### config.mk
export PLATFORM = ihp-sg13g2
export DESIGN_NAME = compressor_result_serializer
export DESIGN_NICKNAME = d
export VERILOG_FILES = /design/src/rtl/compressor_result_serializer.sv
export SDC_FILE = /design/constraint.sdc
export NUM_CORES = 1
export LEC_CHECK = 0
export ABC_AREA = 1
export BUFFER_PORTS_ARGS = -buffer_cell sg13g2_buf_4
export CORE_UTILIZATION = 34
export DETAILED_ROUTE_END_ITERATION = 16
export PLACE_DENSITY = 0.51
export REMOVE_ABC_BUFFERS = 1
export SYNTH_ARGS = -nofsm -noshare
export SYNTH_HDL_FRONTEND = slang
export SYNTH_SLANG_ARGS = --single-unit
### constraint.sdc
create_clock -name clk -period 2.8 [get_ports clk]
set_input_delay 0.56 -clock clk [delete_from_list [all_inputs] [get_ports clk]]
set_output_delay 0.56 -clock clk [all_outputs]
set_load 0.01 [all_outputs]
### src/rtl/compressor_result_serializer.sv
// rtl/compressor_result_serializer.sv - latches the two-row compressor result and shifts it out bit-serially
module compressor_result_serializer #(
    parameter int NCOL  = 9,
    parameter int CNT_W = 5
) (
    input  logic            clk,
    input  logic            rst_n,
    input  logic            start,
    input  logic            mode,
    input  logic [NCOL-1:0] row0,
    input  logic [NCOL-1:0] row1,
    output logic            ready,
    output logic            sout,
    output logic            sout_valid,
    output logic            last,
    output logic            done
);

    typedef enum logic [1:0] {
        IDLE    = 2'd0,
        SHIFT   = 2'd1,
        DONE_ST = 2'd2
    } state_t;

    localparam logic [CNT_W-1:0] NCOL_C   = CNT_W'(NCOL);
    localparam logic [CNT_W-1:0] RAW_LAST = CNT_W'(2 * NCOL - 1);

    state_t           state, state_nxt;
    logic [NCOL-1:0]  a_q, b_q;
    logic             mode_q;
    logic             carry_q;
    logic [CNT_W-1:0] count_q;
    logic             in_rows;
    logic             final_bit;

    // SUM frames end on the carry bit at count==NCOL; RAW frames after both rows.
    assign in_rows   = (count_q < NCOL_C);
    assign final_bit = mode_q ? (count_q == RAW_LAST) : (count_q == NCOL_C);

    always_comb begin
        state_nxt  = state;
        ready      = 1'b0;
        sout       = 1'b0;
        sout_valid = 1'b0;
        last       = 1'b0;
        done       = 1'b0;
        case (state)
            IDLE: begin
                ready = 1'b1;
                if (start) state_nxt = SHIFT;
            end
            SHIFT: begin
                sout_valid = 1'b1;
                last       = final_bit;
                if (mode_q) sout = in_rows ? a_q[0] : b_q[0];
                else        sout = in_rows ? (a_q[0] ^ b_q[0] ^ carry_q) : carry_q;
                if (final_bit) state_nxt = DONE_ST;
            end
            DONE_ST: begin
                done      = 1'b1;
                state_nxt = IDLE;
            end
            default: state_nxt = IDLE;
        endcase
    end

    always_ff @(posedge clk) begin
        if (!rst_n) begin
            state   <= IDLE;
            a_q     <= '0;
            b_q     <= '0;
            mode_q  <= 1'b0;
            carry_q <= 1'b0;
            count_q <= '0;
        end else begin
            state <= state_nxt;
            case (state)
                IDLE: begin
                    if (start) begin
                        a_q     <= row0;
                        b_q     <= row1;
                        mode_q  <= mode;
                        carry_q <= 1'b0;
                        count_q <= '0;
                    end
                end
                SHIFT: begin
                    count_q <= count_q + 1'b1;
                    if (mode_q) begin
                        if (in_rows) a_q <= a_q >> 1;
                        else         b_q <= b_q >> 1;
                    end else if (in_rows) begin
                        carry_q <= (a_q[0] & b_q[0]) | (a_q[0] & carry_q) | (b_q[0] & carry_q);
                        a_q     <= a_q >> 1;
                        b_q     <= b_q >> 1;
                    end
                end
                default: ;
            endcase
        end
    end

endmodule

==> results.json, run 1 <==
{
  "yosys-top-cells-count": "nor2_1 (35), a21oi_1 (29), dfrbpq_1 (27), nand2_1 (25), inv_1 (21)",
  "cp-end-kind": "output port",
  "drcViolationCount": 0,
  "tritoncts": "built",
  "tightestPinTransition_ps": 214.5,
  "grtUsageTotal_pct": 4.440,
  "hold_path_class": "flop to flop",
  "power_density_nw_per_um2": 234.4,
  "maxCapViolations": 0,
  "worstPathMaxFanout": 5,
  "taps": 0,
  "vias": 1358,
  "die_area_um2": 16330,
  "fin_crit_sh_pct": 57.21,
  "grt_max_degree": 9,
  "reg2reg_to": "b_q[7]$_SDFFE_PN0P_",
  "max-vdd-ir-drop_v": 0.0009909,
  "hold_buffers": 0,
  "viasPerCell": 4.938,
  "drive_gt1_share_pct": 17.09,
  "worstPathRequired_ps": 2240,
  "postSynthAreaPerCell_um2": 13.75,
  "postPlaceCellArea_um2": 3458,
  "rsz0062_at_grt": "no",
  "row_count": 24,
  "synth_warnings": 1,
  "p_leak_uw": 0.3150,
  "r2r-start": "state[1]$_SDFFE_PN0P_",
  "endpoint": "sout",
  "status": "completed",
  "drt-initial-drc-count": 40,
  "numCtsBuffers": 5,
  "area_delta_synth_final_pct": 20.76,
  "root_buffer": "buf_4",
  "clk_path_buf_depth": 2,
  "cts_setup_buffers": 0,
  "grt_overflow": 0,
  "gp_congestion": 0.4674,
  "drtAntennaViolNets": 0,
  "antenna_cells": 0,
  "final-hold-violation-count": 0,
  "r2r_slack_ps": 1520,
  "pin_count": 27,
  "synthTopCellsByArea": "dfrbpq_1 (45%), a21oi_1 (9.0%), nor2_1 (8.7%), nand2_1 (6.2%), nor2b_1 (5.6%)",
  "final_area_um2": 3536,
  "fmax_mhz": 624.3,
  "die_w_um": 127.8,
  "arrival_ps": 1040,
  "cts.reportedPaths.clkPinSlew_ps": 50,
  "critPathKind": "flop to output port",
  "startpoint": "count_q[1]$_SDFFE_PN0P_",
  "synth_top_area_share_pct": 45.17,
  "setup_ws_ps": 1198,
  "grt_pass1_vias": 1440,
  "yosys_register_bits": 27,
  "r2r_cells": 10,
  "final.setup.tns_ps": 0,
  "wl_per_cell_um": 17.69,
  "insertion_delay_ps": 200,
  "die_h_um": 127.8,
  "antenna_found_initial": 0,
  "drv_fanout": 0,
  "place_inst": 269,
  "ys.flop_type": "dfrbpq_1",
  "final_cells": 275,
  "routed_wl_um": 4864,
  "synthDistinctLibCells": 23,
  "dp_slack_ps": 1304,
  "syn_inst": 213,
  "synth_most_common_cell": "nor2_1",
  "seq_area_frac_synth_pct": 45.17,
  "initial_core_util_pct": 35.03,
  "dp_hpwl_um": 3825,
  "slew_headroom_pct": 91.44,
  "critPathLaunchType": "flop",
  "first_pass_iters": 4,
  "drv_slew": 0,
  "fin_nets": 298,
  "skew_ps": 3.257,
  "setup_violations": 0,
  "cts.sinks": 27,
  "htree_levels": 2,
  "core_area_um2": 8361,
  "synth_top_cell_by_area": "dfrbpq_1",
  "cts_resized": 0,
  "io_buffers": 26,
  "grt_pass1_wl_um": 8085,
  "fin_crit_ps": 1602,
  "synthesis.area_um2": 2928
}
[registers in the layout, summed over array words and instances, names as in the netlist]
register / count
a_q: 9
mode_q: 1
state: 2
b_q: 9
count_q: 5
carry_q: 1
[cell type report]
type | count | area (µm²)
Clock buffer | 5 | 72.58
Multi-Input combinational cell | 152 | 1325
Timing Repair Buffer | 39 | 471.7
Clock inverter | 1 | 5.443
Fill cell | 542 | 4824
Sequential cell | 27 | 1323
Inverter | 24 | 143.3
Tie cell | 27 | 196.0
[critical path, stage by stage, from the launching register on]
cell,delay (ps)
dfrbpq_1,210
nor2_2,80
nand2_2,60
nand2_2,50
nand2_2,90
a21oi_1,90
o21ai_1,60
a21oi_1,90
buf_4,120
[through the flow]
step                power (µW)  utilization [%]  hold slack (ps)
finish                   829.0            42.30            305.4
global route             868.2            42.30            322.6
CTS                      838.7            42.30            308.8
detailed placement       686.3            41.36            294.8
global placement         686.3            41.36            296.2
floorplan                641.3                -            275.5
[cells in the final DEF, fill, tap and decap left out, drive strengths merged]
cell,synthesis,layout
inv,24,25
nor3,5,5
dfrbpq,27,27
buf,9,44
nor2b,19,19
a21oi,30,30
o21ai,6,6
nand3,13,13
nor2,39,39
and3,2,2
xor2,1,1
a221oi,1,1
tiehi,1,27
a22oi,2,2
nand2,32,32
nand4,2,2
[power by group]
group / total [µW] / internal, µW / switching [µW]
logic: 117 / 55.5 / 61.9
clock network: 151 / 67.2 / 83.2
registers: 561 / 552 / 8.38
total: 829 / 675 / 154
[per-layer routing]
layer / global-route usage (%) / vias up / wire length (µm)
Metal1: - / 799 / -
Metal2: 11.17 / 551 / 2799
Metal3: 7.067 / 8 / 2051
Metal4: 0 / 0 / 13
Metal5: 0 / - / 0
[worst min path at each step]
stage / start / endpoint / slack (ps) / cells past startpoint
3_5_place_dp: a_q[6]$_SDFFE_PN0P_ / a_q[6]$_SDFFE_PN0P_ / 290 / 2
3_3_place_gp: a_q[1]$_SDFFE_PN0P_ / a_q[1]$_SDFFE_PN0P_ / 300 / 2
5_1_grt: a_q[4]$_SDFFE_PN0P_ / a_q[4]$_SDFFE_PN0P_ / 320 / 2
4_1_cts: a_q[6]$_SDFFE_PN0P_ / a_q[6]$_SDFFE_PN0P_ / 310 / 2
6_report: a_q[3]$_SDFFE_PN0P_ / a_q[3]$_SDFFE_PN0P_ / 310 / 2
2_1_floorplan: carry_q$_SDFFE_PN0P_ / carry_q$_SDFFE_PN0P_ / 280 / 2
[logic make-up after synthesis]
logic type             synth area share, %
buffers and inverters                9.356
flip-flops                           45.17
other                               0.2478
AO/OA/AOI/OAI                        12.58
XOR/XNOR                            0.4957
AND/OR/NAND/NOR                      32.16
Note: power is estimated with default switching activity, not from simulation.
==> inputs of run 2 (changes only) <==
Settings changed: PLACE_DENSITY 0.51 to 0.53.
Clock period 2.8 ns to 1.4 ns, I/O delays scaled along.
==> run 2 against run 1 <==
- global-route usage up 0.25 points
- clock power grew 97%
- flip-flop and latch count is the same
- largest cell class is now flip-flops and latches
- highest routed layer unchanged
- via count up 2.5%
- critical path depth stayed put
- register-to-register slack worse by 1300 ps
- core utilization grew 0.33 points
==> results.json, run 2 (synthesis results as in run 1) <==
{
  "drv_fanout": 0,
  "final_area_um2": 3563,
  "r2r_slack_ps": 230,
  "pin_count": 27,
  "grt_max_degree": 9,
  "postPlaceCellArea_um2": 3467,
  "fin_crit_sh_pct": 90.13,
  "gp_congestion": 0.4654,
  "power_density_nw_per_um2": 466.1,
  "drt-initial-drc-count": 57,
  "min_to": "b_q[0]$_SDFFE_PN0P_",
  "grtUsageTotal_pct": 4.694,
  "drive_gt1_share_pct": 17.99,
  "fin_crit_ps": 1262,
  "crit_buf_inv": 1,
  "use_metal2_pct": 11.93,
  "grt_pass1_wl_um": 8604,
  "drtAntennaViolNets": 0,
  "fillers": 549,
  "insertion_delay_ps": 190,
  "critPathTopFamily": "simple AND/OR/NAND/NOR gates",
  "max-vdd-ir-drop_v": 0.004318,
  "root_buffer": "buf_4",
  "fmax_mhz": 792.5,
  "final_common_cell": "nor2_1",
  "grt_util_metal3_pct": 7.333,
  "first_pass_iters": 3,
  "row_count": 24,
  "die_h_um": 127.8,
  "setup_violations": 0,
  "tightestPinTransition_ps": 218.3,
  "initial_core_util_pct": 35.03,
  "grt_busiest_layer": "Metal2",
  "final.setup.tns_ps": 0,
  "cts.reportedPaths.clkPinSlew_ps": 50,
  "critPathKind": "flop to output port",
  "crit_path_max_incr_delay_ps": 200,
  "htree_levels": 2,
  "viasPerCell": 5.007,
  "multi_input_area_um2": 1325,
  "p_leak_uw": 0.3096,
  "skew_ps": 1.429,
  "antenna_cells": 0,
  "grt_overflow": 0,
  "fin_nets": 301,
  "numCtsBuffers": 5,
  "worstPathCellList": "nor2_2, nand2_2, nand2_2, nand2_2, a21oi_1, o21ai_1, a21oi_1, buf_4",
  "critPathLaunchType": "flop",
  "reg2reg_to": "b_q[8]$_SDFFE_PN0P_",
  "r2r-start": "count_q[0]$_SDFFE_PN0P_",
  "slew_headroom_pct": 91.29,
  "regArea_um2": 1326,
  "final-hold-violation-count": 0,
  "status": "completed",
  "clk_path_buf_depth": 2,
  "hold_path_class": "primary input to flop",
  "min_from": "rst_n",
  "drv_slew": 0,
  "die_w_um": 127.8,
  "core_area_um2": 8361,
  "worstPathMaxFanout": 3,
  "top_regs": "a_q x9, b_q x9, count_q x5",
  "io_buffers": 26,
  "tritoncts": "built",
  "layout.cells.most_common_list": "nor2_1 (35), buf_4 (31), a21oi_1 (29)",
  "whs_ps": 251.7,
  "maxCapViolations": 0,
  "cts.sinks": 27,
  "cp_common_cell": "nand2_2",
  "drcViolationCount": 0,
  "dp_hpwl_um": 4023,
  "rsz0062_at_grt": "no",
  "cp-end-kind": "output port",
  "r2r_cells": 10,
  "arrival_ps": 980,
  "wl_per_cell_um": 17.98,
  "hold-path-cell-count": 3,
  "cp_slowest_cell": "dfrbpq_1",
  "taps": 0,
  "antenna_found_initial": 0,
  "worstPathRequired_ps": 1120,
  "vias": 1392,
  "grt_pass1_vias": 1486,
  "grt_use_metal4_pct": 0.05862,
  "routed_wl_um": 4999,
  "die_area_um2": 16330,
  "area_delta_synth_final_pct": 21.69
}
[run 2: per-stage QoR]
stage / worst slack, ps / power [µW] / util [%] / cells
finish: 138.1 / 1661 / 42.62 / 278
global route: 34.27 / 1746 / 42.62 / 278
CTS: 73.43 / 1681 / 42.40 / 276
detailed placement: 215.1 / 1375 / 41.47 / 270
global placement: 249.3 / 1375 / 41.47 / 270
floorplan: 101.8 / 1283 / - / 230
[run 2: worst max-delay path by stage]
stage,startpoint,end,slack (ps),cells past startpoint
3_5_place_dp,start,b_q[6]$_SDFFE_PN0P_,220,8
2_1_floorplan,state[0]$_SDFFE_PN0P_,b_q[0]$_SDFFE_PN0P_,100,6
3_3_place_gp,start,b_q[3]$_SDFFE_PN0P_,250,8
4_1_cts,count_q[2]$_SDFFE_PN0P_,sout,70,8
6_report,count_q[1]$_SDFFE_PN0P_,sout,140,8
5_1_grt,count_q[1]$_SDFFE_PN0P_,sout,30,8
[run 2: report_power, final]
| group | switching, µW | internal (µW) |
|---|---|---|
| registers | 17.1 | 1110 |
| logic | 126 | 113 |
| clock network | 164 | 134 |
| total | 307 | 1350 |
[run 2: repair_timing]
item / in CTS / in global routing
setup buffers: 0 / 2
hold buffers: 0 / 0
gates resized for setup: 0 / 2
setup endpoints to repair: 0 / 1
[run 2: worst min-delay path: stages]
cell and delay [ps]:
buf_4 70, nand2_1 40, nor2b_1 30
[run 2: layout make-up]
cell class / instances / area share [%]
timing repair buffer: 42 / 13.90
inverter: 24 / 4.022
multi-input combinational: 152 / 37.17
tie: 27 / 5.499
clock buffer: 5 / 2.037
sequential: 27 / 37.22
clock inverter: 1 / 0.1527
[run 2: routing by layer]
layer | vias up | wire [µm]
Metal1 | 805 | -
Metal2 | 578 | 2874
Metal3 | 9 | 2066
Metal4 | 0 | 59
Metal5 | - | 0
